$ cat src/rtl/scan_hex.sv
// -----------------------------------------------------------------------------
// scan_hex
//
// Receive-side parser that sits between the UART receiver and the debug
// unit's command controller. On each accepted request it returns either the
// next raw byte (byte mode) or a 32-bit value built from up to MAX_DIGITS
// ASCII hex digits ended by whitespace (word mode).
//
// Parameters
//   MAX_DIGITS : hex digits kept per word (1..8); extra digits are dropped
//                and flagged on err_rx.
//   DEL_EN     : 1 = 0x7F (DEL) behaves like backspace, 0 = 0x7F is illegal.
//
// Ports
//   clk      in   1   system clock, all state on posedge
//   rstn     in   1   asynchronous active-low reset
//   type_rx  in   1   0 = byte request, 1 = word request (sampled on accept)
//   req_rx   in   1   request from controller, held until ack_rx is seen
//   ack_rx   out  1   result valid, held until req_rx falls
//   din_rx   out  32  result value, right-aligned
//   term_rx  out  8   terminator that ended a word, 0x00 in byte mode
//   err_rx   out  1   sticky per request: illegal char or overflow digit seen
//   d_rx     in   8   byte from the UART receiver
//   vld_rx   in   1   single-cycle strobe qualifying d_rx
// -----------------------------------------------------------------------------
module scan_hex #(
    parameter int MAX_DIGITS = 8,
    parameter bit DEL_EN     = 1'b1
) (
    input  logic        clk,
    input  logic        rstn,
    input  logic        type_rx,
    input  logic        req_rx,
    output logic        ack_rx,
    output logic [31:0] din_rx,
    output logic [7:0]  term_rx,
    output logic        err_rx,
    input  logic [7:0]  d_rx,
    input  logic        vld_rx
);

    // Four bits hold any digit count from 0 to 8.
    localparam int CNT_W = 4;
    localparam logic [CNT_W-1:0] CNT_MAX = CNT_W'(MAX_DIGITS);

    typedef enum logic [1:0] {
        S_IDLE = 2'd0,
        S_BYTE = 2'd1,
        S_WORD = 2'd2,
        S_ACK  = 2'd3
    } state_t;

    typedef enum logic [1:0] {
        C_HEX  = 2'd0,
        C_BS   = 2'd1,
        C_TERM = 2'd2,
        C_ILL  = 2'd3
    } cls_t;

    // -------------------------------------------------------------------------
    // Character helpers
    // -------------------------------------------------------------------------
    function automatic cls_t classify(input logic [7:0] c);
        cls_t r;
        r = C_ILL;
        if ((c >= 8'h30 && c <= 8'h39) ||
            (c >= 8'h41 && c <= 8'h46) ||
            (c >= 8'h61 && c <= 8'h66)) begin
            r = C_HEX;
        end else if (c == 8'h08 || (DEL_EN && c == 8'h7F)) begin
            r = C_BS;
        end else if (c == 8'h20 || c == 8'h0D || c == 8'h0A) begin
            r = C_TERM;
        end
        return r;
    endfunction

    // Only valid for characters already classified as hex. Letters of either
    // case have low nibble 1..6, so adding 9 yields 10..15.
    function automatic logic [3:0] hex_nibble(input logic [7:0] c);
        logic [3:0] n;
        if (c <= 8'h39) begin
            n = c[3:0];
        end else begin
            n = c[3:0] + 4'd9;
        end
        return n;
    endfunction

    // -------------------------------------------------------------------------
    // State
    // -------------------------------------------------------------------------
    state_t           state_q, state_d;
    logic             ack_q,   ack_d;
    logic [31:0]      din_q,   din_d;
    logic [7:0]       term_q,  term_d;
    logic             err_q,   err_d;
    logic [CNT_W-1:0] cnt_q,   cnt_d;

    cls_t       cls;
    logic [3:0] nib;

    assign cls = classify(d_rx);
    assign nib = hex_nibble(d_rx);

    always_ff @(posedge clk or negedge rstn) begin
        if (!rstn) begin
            state_q <= S_IDLE;
            ack_q   <= 1'b0;
            din_q   <= 32'h0;
            term_q  <= 8'h0;
            err_q   <= 1'b0;
            cnt_q   <= '0;
        end else begin
            state_q <= state_d;
            ack_q   <= ack_d;
            din_q   <= din_d;
            term_q  <= term_d;
            err_q   <= err_d;
            cnt_q   <= cnt_d;
        end
    end

    // -------------------------------------------------------------------------
    // Next-state and datapath
    // -------------------------------------------------------------------------
    always_comb begin
        state_d = state_q;
        ack_d   = ack_q;
        din_d   = din_q;
        term_d  = term_q;
        err_d   = err_q;
        cnt_d   = cnt_q;

        unique case (state_q)
            S_IDLE: begin
                ack_d = 1'b0;
                // Received bytes are thrown away while no request is open.
                if (req_rx && !ack_q) begin
                    state_d = type_rx ? S_WORD : S_BYTE;
                    din_d   = 32'h0;
                    term_d  = 8'h0;
                    err_d   = 1'b0;
                    cnt_d   = '0;
                end
            end

            S_BYTE: begin
                if (!req_rx) begin
                    // Controller withdrew the request: abandon quietly.
                    state_d = S_IDLE;
                    din_d   = 32'h0;
                    cnt_d   = '0;
                end else if (vld_rx) begin
                    din_d   = {24'h0, d_rx};
                    state_d = S_ACK;
                    ack_d   = 1'b1;
                end
            end

            S_WORD: begin
                if (!req_rx) begin
                    state_d = S_IDLE;
                    din_d   = 32'h0;
                    cnt_d   = '0;
                end else if (vld_rx) begin
                    unique case (cls)
                        C_HEX: begin
                            if (cnt_q < CNT_MAX) begin
                                din_d = {din_q[27:0], nib};
                                cnt_d = cnt_q + 1'b1;
                            end else begin
                                err_d = 1'b1;
                            end
                        end
                        C_BS: begin
                            // Backspace on an empty word is harmless.
                            if (cnt_q != '0) begin
                                din_d = din_q >> 4;
                                cnt_d = cnt_q - 1'b1;
                            end
                        end
                        C_TERM: begin
                            // Whitespace before the first digit is skipped.
                            if (cnt_q != '0) begin
                                term_d  = d_rx;
                                state_d = S_ACK;
                                ack_d   = 1'b1;
                            end
                        end
                        default: begin
                            err_d = 1'b1;
                        end
                    endcase
                end
            end

            S_ACK: begin
                ack_d = 1'b1;
                // Result stays frozen; bytes arriving now are discarded.
                if (!req_rx) begin
                    ack_d   = 1'b0;
                    state_d = S_IDLE;
                end
            end

            default: begin
                state_d = S_IDLE;
                ack_d   = 1'b0;
            end
        endcase
    end

    assign ack_rx  = ack_q;
    assign din_rx  = din_q;
    assign term_rx = term_q;
    assign err_rx  = err_q;

endmodule

$ cat config.mk
export PLATFORM = asap7
export DESIGN_NAME = scan_hex
export DESIGN_NICKNAME = d
export VERILOG_FILES = /design/src/rtl/scan_hex.sv
export SDC_FILE = /design/constraint.sdc
export NUM_CORES = 1
export LEC_CHECK = 0
export BUFFER_PORTS_ARGS = -buffer_cell BUFx3_ASAP7_75t_R
export CAP_MARGIN = 20
export CORE_MARGIN = 1
export CORE_UTILIZATION = 53
export CORNER = BC
export DETAILED_ROUTE_END_ITERATION = 7
export PLACE_DENSITY_LB_ADDON = 0.05
export SYNTH_ARGS = -nofsm -noshare
export SYNTH_HDL_FRONTEND = slang
export SYNTH_SLANG_ARGS = --single-unit
$ cat constraint.sdc
# times in ps, capacitances in fF
create_clock -name clk -period 250 [get_ports clk]
set_clock_uncertainty 10 [all_clocks]
set_input_delay 25 -clock clk [delete_from_list [all_inputs] [get_ports clk]]
set_output_delay 25 -clock clk [all_outputs]
set_load 0.5 [all_outputs]
-- Word level (Yosys, flattened, before mapping)
Index checks and enable logic that the tools add are counted.
Widths: inputs -> output; s select.
- output and inout port bits: 42
- logic and storage cells: 117
- input port bits: 13
- register bits: 48
- mux-type cells: 51
- equality and inequality tests: 28
- reduce and logical (&&, ||, !) cells: 22
- order comparisons: 7
- add/sub/neg operators: 3
- operators with widths (operator ; count):
    $mux 32 ; 7
    $pmux 32 s3 ; 1
    $pmux 32 s2 ; 1
    $mux 8 ; 5
    $mux 4 ; 7
    $eq 8x4->1 const B ; 3
    $reduce_and 6->1 ; 4
    $mux 2 ; 11
    $ne 2x2->1 const B ; 10
    $ge 8x7->1 const B ; 2
    $le 8x7->1 const B ; 2
    $pmux 8 s2 ; 1
    $ne 3x3->1 const B ; 5
    $reduce_and 7->1 ; 2
    $mux 1 ; 12
    $pmux 4 s3 ; 1
    $eq 8x6->1 const B ; 1
    $eq 8x7->1 const B ; 1
    $ge 8x6->1 const B ; 1
    $le 8x6->1 const B ; 1
    $ne 4x4->1 const B ; 2
    $pmux 2 s4 ; 1
    $pmux 4 s2 ; 1
    $eq 2x2->1 const B ; 3
    16 further kinds ; 26

-- Depth between registers and ports, before layout
Gate-level depths: netlist of run 1.
- depth after elaboration: 12
- mapped depth: 10

-- Worst setup path before layout of run 1
OpenSTA, ideal clock, no wires.
- kind: reg2reg
- start: register state_q[1]
- end: register din_q[18] (netlist: din_rx[18])
- path slack: 1.2 ps
- buffers on the path: 3
- arrival: 223.7 ps
- cell stages (with the launch flop): 10
- required time: 224.9 ps
- setup time: 15.1 ps
- cell sequence: DFFASRHQNx1 > BUFx3 > INVx2 > AND3x1 > AND5x1 > AOI21x1 > BUFx3 > BUFx6f > OA211x2 > AOI21x1
- longest elaborated chain between the ends: 3
- elaborated cells between the ends (all ways): 12
- ends and longest elaborated chain (what ; line ; text):
    start: declaration ; 93 ; state_t state_q, state_d;
    start signal: assignment ; 115 ; state_q <= state_d;
    $eq 2x2->1 (tied with other cells) ; 135 ; unique case (state_q)
    $ne 4x2->1 (no source line) (tied with other cells) ; -- ;
    $reduce_and 7->1 (no source line) ; -- ;
    end signal: assignment ; 117 ; din_q <= din_d;
    end: declaration ; 95 ; logic [31:0] din_q, din_d;
Parallel ways exist; a longest one is shown, timed or not.
A chain may end at the register's enable or synchronous reset.

-- Final worst setup path of run 1
- start: register state_q[0]
- end: register din_q[30] (netlist: din_rx[30])
The elaborated chain is that of the path after synthesis.

==> results of run 1 <==
==> sequential cells by signal, indices dropped and copies added (netlist names) <==
signal	flops
din_rx	32
term_rx	8
cnt_q	4
state_q	2
ack_rx	1
err_rx	1
==> placed cells by master (no fill, tap or decap), types with 3 or more instances in the layout <==
master and count:
NOR2x1 7, OA21x2 8, OR3x1 14, OR4x1 6, NAND3x1 4, NAND2x1 12
DFFASRHQNx1 48, AOI211x1 3, INVx1 58, AND4x1 10, AOI21x1 31, AO211x2 4
OA211x2 26, TIEHIx1 48, OAI21x1 3, BUFx2 15, BUFx6f 8, OR2x2 4
BUFx3 71, AND5x1 6, AND3x1 36, AND2x2 11, AO21x1 40
==> critical path, stage by stage (launching register included) <==
cell and delay, ps:
DFFASRHQNx1 60, BUFx3 24, INVx1 17, OR3x1 40, BUFx3 28, OR3x1 22
AND3x1 15, AOI21x1 9
==> kinds of logic after synthesis <==
group,after synthesis,share of synthesized area (%)
and+or+nand+nor,114,22.14
buffers and inverters,89,11.11
xor gates and xnor gates,3,0.9781
other,1,0.08892
AOI/OAI and AO/OA,124,28.69
DFF,48,36.99
==> metrics by stage <==
step                      std cells  util [%]
final                           562     65.50
after global routing            562     65.50
after CTS                       560     65.34
after detailed placement        545     63.99
after global placement          545     63.99
after floorplan                 426         -
==> where the power goes <==
| group | internal (mW) | total, mW | switching, mW |
|---|---|---|---|
| registers | 0.432 | 0.573 | 0.141 |
| clock network | 0.0492 | 0.146 | 0.0966 |
| logic | 0.647 | 1.21 | 0.564 |
| total | 1.13 | 1.93 | 0.801 |
==> area by class of cell <==
type,count,area [µm²],area share [%]
Timing Repair Buffer,89,8.106,13.70
Clock inverter,1,0.1021,0.1725
Sequential cell,48,18.20,30.75
Clock buffer,6,0.5395,0.9118
Tie cell,48,2.100,3.549
Multi-Input combinational cell,241,25.49,43.08
Tap cell,70,2.041,3.450
Inverter,59,2.595,4.386
==> routing by layer <==
layer  global-route usage [%]  part of all wire (%)  vias up
M7                          0                     0        -
M6                          0                     0        0
M5                      1.837                   2.3        0
M4                      2.483                    10       31
M3                      18.22                    48      265
M2                      23.38                    39     2110
M1                          -                     -     1503
==> worst paths after layout <==
path / start / to / slack, ps / depth (start not counted)
min in group clk: req_rx / state_q[1]$_DFFE_PN0P_ / 6 / 3
worst min register to register: err_rx$_DFFE_PN0P_ / err_rx$_DFFE_PN0P_ / 29 / 1
worst max register to register: state_q[0]$_DFFE_PN0P_ / din_rx[30]$_DFFE_PN0P_ / 9 / 7
worst min-delay path: rstn / din_rx[13]$_DFFE_PN0P_ / 3 / 4
worst max-delay path: state_q[0]$_DFFE_PN0P_ / din_rx[30]$_DFFE_PN0P_ / 9 / 7
max in group asynchronous: rstn / term_rx[2]$_DFFE_PN0P_ / 156 / 5
==> results.sh, run 1 <==
export IMPL_outcome="complete, no violations"
export IMPL_clock_sinks=48
export IMPL_clk_insertion_delay_late_ps=43
export IMPL_yosysSeqAreaShare_pct=36.99
export IMPL_endpoint_kind="register"
export IMPL_antenna_cells=0
export IMPL_core_area_um2=90.32
export IMPL_power_mw=1.929
export IMPL_fin_crit_sh_pct=96.55
export IMPL_cts_buffer_depth=2
export IMPL_synth_largest_area_cell="DFFASRHQNx1"
export IMPL_dpl_cell_area_um2=57.80
export IMPL_cts_buffers_inserted=5
export IMPL_synth_most_common_cell="INVx1"
export IMPL_final_antenna_net_count=0
export IMPL_fin_nets=505
export IMPL_grt_pass1_wl_mm=1.699
export IMPL_h_tree_depth=2
export IMPL_die_h_um=11.63
export IMPL_hold_buffers=8
export IMPL_synth_common_cells="58 x INVx1, 48 x DFFASRHQNx1, 40 x AO21x1, 36 x AND3x1, 31 x AOI21x1"
export IMPL_gp_congestion=0.5768
export IMPL_fill_cells=546
export IMPL_wl_m2_um=403
export IMPL_synth_top_area_share_pct=36.99
export IMPL_ir_worst_vdd_mv=10.10
export IMPL_dp_hpwl_um=746.9
export IMPL_grt_max_degree=33
export IMPL_postCtsSetupBuffers=0
export IMPL_p_per_area_mw_per_mm2=32610
export IMPL_layout_drive_gt1_share_pct=31.91
export IMPL_synth_seq_cells=48
export IMPL_arrival_ps=261
export IMPL_pre_cts_ws_ps=4.482
export IMPL_p_leak_nw=31.04
export IMPL_grt_pass1_vias=3509
export IMPL_hold_viol=0
export IMPL_min_period_ps=241.4
export IMPL_io_pins=55
export IMPL_fmax_ghz=4.143
export IMPL_worst_path_max_fanout=11
export IMPL_async_flop_share_pct=100.0
export IMPL_setup_ws_ps=8.625
export IMPL_synth_area_leaders="DFFASRHQNx1 37%, AOI21x1 7.4%, AO21x1 7.1%"
export IMPL_final_cell_area_um2=59.17
export IMPL_m3_length_um=498
export IMPL_critPathLaunchType="register"
export IMPL_syn_to_final_growth_pct=20.27
export IMPL_cts_tree="built"
export IMPL_tightest_slew_ps=94.34
export IMPL_cts_root_buf="BUFx2"
export IMPL_syn_inst=379
export IMPL_clk_pin_slew_ps=33
export IMPL_critPathRequiredTime_ps=270
export IMPL_max_slew_margin_pct=70.52
export IMPL_maxCapViolCount=0
export IMPL_yosysWarnings=1
export IMPL_drc=0
export IMPL_die_area_um2=135.4
export IMPL_cts_resized=0
export IMPL_m4_length_um=107
export IMPL_drt_wl_total_mm=1.033
export IMPL_numPortBuffers=54
export IMPL_firstDrtPassIters=5
export IMPL_avgSynthCellArea_um2=0.1298
export IMPL_vias_per_cell=6.956
export IMPL_wire_per_inst_um=1.838
export IMPL_worst_setup_path_type="reg -> reg"
export IMPL_slew_viol_final=0
export IMPL_finalSetupViolCount=0
export IMPL_synthDistinctLibCells=36
export IMPL_num_vias=3909
export IMPL_hold_class="in -> async"
export IMPL_dominantRegCellSynth="DFFASRHQNx1"
export IMPL_start_util_pct=54.46
export IMPL_grt_ovfl_total=0
export IMPL_drt_iter0_markers=159
export IMPL_rsz0062_at_grt="false"
export IMPL_row_count=35
export IMPL_holdWs_ps=3.218
export IMPL_netlist_area_um2=49.19
export IMPL_die_x_um=11.63
export IMPL_setup_tns_ps=0
export IMPL_grt_usage_pct=9.387
Power figures use the tool's default switching activity.
==> run 2, diff against run 1 <==
- BUFFER_PORTS_ARGS: -buffer_cell BUFx3_ASAP7_75t_R -> default
- CORE_UTILIZATION: 53 -> 55
- DONT_BUFFER_PORTS: default -> 1
==> run 2 against run 1 <==
Compared with the run above: wire length increased by 0.39%; hold slack worse by 1.4 ps; final area fell by 7.4%; non-clock buffer count down 48; register-to-register slack worse by 6 ps; die area shrank 3.0%; count of clock-buffer cells in the layout rose by 1; global-route usage about the same; utilization fell by 2.0 points; sequential power about the same; combinational power decreased by 12%; worst setup slack got worse by 5.5 ps; critical path type unchanged; largest power group unchanged.
==> results.sh, run 2 (same netlist as run 1, synthesis figures left out) <==
export IMPL_rsz0062_at_grt="false"
export IMPL_fmax_ghz=4.050
export IMPL_core_area_um2=86.26
export IMPL_critPathLaunch="state_q[1]$_DFFE_PN0P_"
export IMPL_rr_worst_depth=7
export IMPL_final_antenna_net_count=0
export IMPL_final_cell_area_um2=54.78
export IMPL_slew_viol_final=0
export IMPL_p_leak_nw=27.23
export IMPL_grt_max_degree=49
export IMPL_drc=0
export IMPL_dp_cells=482
export IMPL_drt_wl_total_mm=1.037
export IMPL_start_util_pct=57.03
export IMPL_endpoint_kind="register"
export IMPL_r2r_start="state_q[1]$_DFFE_PN0P_"
export IMPL_row_count=34
export IMPL_arrival_ps=266
export IMPL_worst_setup_path_type="reg -> reg"
export IMPL_final_cells=513
export IMPL_finalSetupViolCount=0
export IMPL_postCtsSetupBuffers=0
export IMPL_grt_usage_pct=9.436
export IMPL_tightest_slew_ps=158.0
export IMPL_grt_pass1_wl_mm=1.672
export IMPL_cp_slowest_stage_delay_ps=50
export IMPL_cts_resized=0
export IMPL_hold_path_startpoint="vld_rx"
export IMPL_antenna_cells=0
export IMPL_outcome="complete, no violations"
export IMPL_numPortBuffers=0
export IMPL_holdWs_ps=1.791
export IMPL_layout_drive_gt1_share_pct=24.72
export IMPL_cts_buffers_inserted=5
export IMPL_clk_insertion_delay_late_ps=43
export IMPL_layout_commonest_cell="INVx1"
export IMPL_io_pins=55
export IMPL_die_h_um=11.46
export IMPL_final_util_pct=63.51
export IMPL_firstDrtPassIters=4
export IMPL_power_mw=1.811
export IMPL_grt_pass1_vias=3397
export IMPL_fin_crit_sh_pct=98.77
export IMPL_pre_cts_ws_ps=20.81
export IMPL_critPathRequiredTime_ps=269
export IMPL_cts_buffer_depth=2
export IMPL_wire_per_inst_um=2.021
export IMPL_cts_tree="built"
export IMPL_vias_per_cell=7.269
export IMPL_min_period_ps=246.9
export IMPL_num_vias=3729
export IMPL_die_area_um2=131.3
export IMPL_hold_viol=0
export IMPL_p_per_area_mw_per_mm2=33060
export IMPL_largest_register_ffs=32
export IMPL_hold_buffers=22
export IMPL_worst_path_max_fanout=32
export IMPL_drt_iter0_markers=119
export IMPL_gp_congestion=0.5685
export IMPL_mostFrequentLayoutCells="58 x INVx1, 48 x DFFASRHQNx1, 48 x TIEHIx1"
export IMPL_clock_sinks=48
export IMPL_syn_to_final_growth_pct=11.35
export IMPL_dpl_cell_area_um2=52.23
export IMPL_die_x_um=11.46
export IMPL_dp_hpwl_um=709.8
export IMPL_critPathLaunchType="register"
export IMPL_setup_tns_ps=0
export IMPL_setup_ws_ps=3.078
export IMPL_hold_class="in -> reg"
export IMPL_clk_pin_slew_ps=33
export IMPL_ir_worst_vdd_mv=9.294
export IMPL_h_tree_depth=2
export IMPL_crit_path_cell_trace="BUFx3 > XOR2x2 > AOI21x1 > OA211x2 > BUFx6f > OA211x2 > AOI21x1"
export IMPL_cts_root_buf="BUFx2"
export IMPL_max_slew_margin_pct=50.62
export IMPL_maxCapViolCount=0
export IMPL_whs_path_depth=4
export IMPL_grt_ovfl_total=0
export IMPL_cpMaxStageDelayCell="DFFASRHQNx1"
export IMPL_fin_nets=457
==> run 2: critical path: cells and delay by family (launching register included) <==
family	cells	cell delay, ps
compound gates	4	92
xor+xnor	1	26
buf+inv	2	42
flops	1	50
==> run 2: power breakdown <==
| part | switching (mW) | internal, mW | total, mW | leakage [nW] |
|---|---|---|---|---|
| clock network | 0.101 | 0.0766 | 0.177 | 0.680 |
| registers | 0.140 | 0.432 | 0.573 | 5.31 |
| logic | 0.532 | 0.529 | 1.06 | 21.2 |
==> run 2: area by class of cell <==
class,count,area (µm²)
repair buffers,41,3.543
inverters,59,2.595
well taps,68,1.983
tie cells,48,2.100
flip-flops and latches,48,18.20
fillers,494,31.48
clock buffers,7,0.7727
clock inverters,1,0.1021
multi-input cells,241,25.49
==> run 2: worst paths after layout <==
kind | endpoint | slack (ps)
max | din_rx[23]$_DFFE_PN0P_ | 3
min | err_rx$_DFFE_PN0P_ | 2
max reg2reg | din_rx[23]$_DFFE_PN0P_ | 3
min reg2reg | err_rx$_DFFE_PN0P_ | 30
max in group asynchronous | term_rx[1]$_DFFE_PN0P_ | 185
min in group asynchronous | din_rx[29]$_DFFE_PN0P_ | 7
==> run 2: per-layer routing <==
layer,wire (µm),global-route usage (%)
M7,0,0
M6,0,0
M5,31,2.301
M4,93,2.615
M3,524,19.07
M2,387,22.07
==> run 3, diff against run 2 <==
==> constraint.sdc (replaced) <==
# times in ps, capacitances in fF
create_clock -name clk -period 250 [get_ports clk]
set_clock_uncertainty 10 [all_clocks]
set_input_delay 37.5 -clock clk [delete_from_list [all_inputs] [get_ports clk]]
set_output_delay 37.5 -clock clk [all_outputs]
set_load 0.5 [all_outputs]
==> run 3 against run 2 <==
Compared with the run above: the run now ends with setup timing unresolved; flip-flop and latch count did not move; clock power fell by 17%; hold slack got worse by 0.50 ps; die area did not move; final area fell by 1.8%; sequential share of layout area rose by 0.59 points; first-iteration DRC count rose by 29%; global-route usage fell by 0.26 points; critical path type unchanged; register-to-register slack got worse by 5 ps; count of clock-buffer cells in the layout fell by 1.
==> results.sh, run 3 (same netlist as run 1, synthesis figures left out) <==
export IMPL_whs_path_depth=2
export IMPL_seqPwrFrac_pct=32.5
export IMPL_die_x_um=11.46
export IMPL_outcome="finished, violations left"
export IMPL_grt_max_degree=49
export IMPL_largest_register_ffs=32
export IMPL_final_util_pct=62.39
export IMPL_worst_path_max_fanout=32
export IMPL_p_sw_share_pct=43.11
export IMPL_pre_cts_ws_ps=6.963
export IMPL_fill_cells=475
export IMPL_endpoint_kind="register"
export IMPL_fin_nets=446
export IMPL_dp_hpwl_um=696
export IMPL_antenna_cells=0
export IMPL_violations="setup timing"
export IMPL_grt_pass1_wl_mm=1.621
export IMPL_core_area_um2=86.26
export IMPL_layout_drive_gt1_share_pct=22.63
export IMPL_grt_usage_pct=9.172
export IMPL_die_h_um=11.46
export IMPL_wl_m2_um=387
export IMPL_cts_buffer_depth=2
export IMPL_die_area_um2=131.3
export IMPL_layout_commonest_cell="INVx1"
export IMPL_wire_per_inst_um=2.008
export IMPL_num_vias=3708
export IMPL_maxCapViolCount=0
export IMPL_clk_insertion_delay_late_ps=42
export IMPL_pwr_share_comb_pct=59.2
export IMPL_firstDrtPassIters=4
export IMPL_r2r_start="state_q[1]$_DFFE_PN0P_"
export IMPL_hold_class="in -> reg"
export IMPL_fmax_ghz=3.964
export IMPL_tightest_slew_ps=157.8
export IMPL_vias_per_cell=7.401
export IMPL_worst_setup_path_type="reg -> reg"
export IMPL_max_slew_margin_pct=50.69
export IMPL_clock_sinks=48
export IMPL_hold_viol=0
export IMPL_setup_ws_ps=-2.270
export IMPL_reg2reg_slack_ps=-2
export IMPL_postCtsSetupBuffers=0
export IMPL_drc=0
export IMPL_mostFrequentLayoutCells="58 x INVx1, 48 x DFFASRHQNx1, 48 x TIEHIx1"
export IMPL_hold_end="state_q[1]$_DFFE_PN0P_"
export IMPL_dp_cells=483
export IMPL_critPathRequiredTime_ps=268
export IMPL_power_share_clock_pct=8.3
export IMPL_final_cell_area_um2=53.81
export IMPL_drt_iter0_markers=153
export IMPL_cts_tree="built"
export IMPL_cts_root_buf="BUFx2"
export IMPL_ir_worst_vdd_mv=9.363
export IMPL_start_util_pct=57.03
export IMPL_internal_power_mw=1.010
export IMPL_fin_crit_sh_pct=100.9
export IMPL_m4_length_um=105
export IMPL_gp_congestion=0.5895
export IMPL_setup_tns_ps=-5.372
export IMPL_m3_length_um=483
export IMPL_power_switching_mw=0.7655
export IMPL_critPathLaunchType="register"
export IMPL_numPortBuffers=0
export IMPL_rr_worst_depth=8
export IMPL_grt_pass1_vias=3270
export IMPL_dpl_cell_area_um2=52.37
export IMPL_slew_viol_final=0
export IMPL_grt_ovfl_total=0
export IMPL_p_per_area_mw_per_mm2=33000
export IMPL_top_layer="M5"
export IMPL_hold_path_startpoint="req_rx"
export IMPL_p_leak_nw=26.46
export IMPL_syn_to_final_growth_pct=9.395
export IMPL_io_pins=55
export IMPL_h_tree_depth=2
export IMPL_cts_buffers_inserted=5
export IMPL_arrival_ps=270
export IMPL_clk_pin_slew_ps=34
export IMPL_rsz0062_at_grt="false"
export IMPL_finalSetupViolCount=4
export IMPL_drt_wl_total_mm=1.006
export IMPL_final_cells=501
export IMPL_row_count=34
export IMPL_min_period_ps=252.3
export IMPL_final_antenna_net_count=0
export IMPL_r2r_end="din_rx[19]$_DFFE_PN0P_"
run 3: routing by layer:
layer / track usage, % / up-vias
M7: 0 / -
M6: 0 / 0
M5: 2.083 / 0
M4: 2.735 / 37
M3: 17.43 / 236
M2: 22.75 / 2050
M1: - / 1385
run 3: power by group through the flow:
stage	clock network, mW	registers [mW]	logic, mW
final	0.147	0.577	1.05
after global routing	0.154	0.587	1.10
after CTS	0.148	0.578	1.05
after detailed placement	0	0.586	1.04
after global placement	0	0.583	1.03
after floorplan	0	0.554	0.978
run 3: worst max path at each step:
stage,slack [ps],from,endpoint
6_report,-2,state_q[1]$_DFFE_PN0P_,din_rx[19]$_DFFE_PN0P_
5_1_grt,2,state_q[1]$_DFFE_PN0P_,din_rx[17]$_DFFE_PN0P_
4_1_cts,11,state_q[1]$_DFFE_PN0P_,din_rx[17]$_DFFE_PN0P_
3_5_place_dp,7,d_rx[2],din_rx[17]$_DFFE_PN0P_
3_3_place_gp,9,d_rx[2],din_rx[17]$_DFFE_PN0P_
2_1_floorplan,0.2,d_rx[1],din_rx[17]$_DFFE_PN0P_
run 3: cell type report:
class                   count  area [µm²]  area share (%)
multi-input cells         241       25.49           47.36
flip-flops and latches     48       18.20           33.81
repair buffers             30       2.814           5.229
inverters                  59       2.595           4.823
tie cells                  48       2.100           3.901
well taps                  68       1.983           3.685
clock buffers               6      0.5395           1.002
clock inverters             1      0.1021          0.1897
run 3: what timing repair did:
item | 4_1_cts | 5_1_grt
endpoints found under the hold margin | 57 | 3
hold buffers | 8 | 3
gates resized for setup | 0 | 0
run 3: worst max-delay path, stage by stage (launching register included):
cell and delay (ps):
DFFASRHQNx1 60, INVx2 11, BUFx3 18, NAND3x1 10, OR2x2 22, OA211x2 27
BUFx6f 20, OA211x2 38, AOI21x1 9
run 3: per-stage QoR:
step | hold WS (ps) | power, mW
5_1_grt | 0.6590 | 1.842
3_3_place_gp | 11.55 | 1.617
2_1_floorplan | 10.60 | 1.532
6_report | 1.289 | 1.776
3_5_place_dp | 11.34 | 1.624
4_1_cts | 0.2005 | 1.776
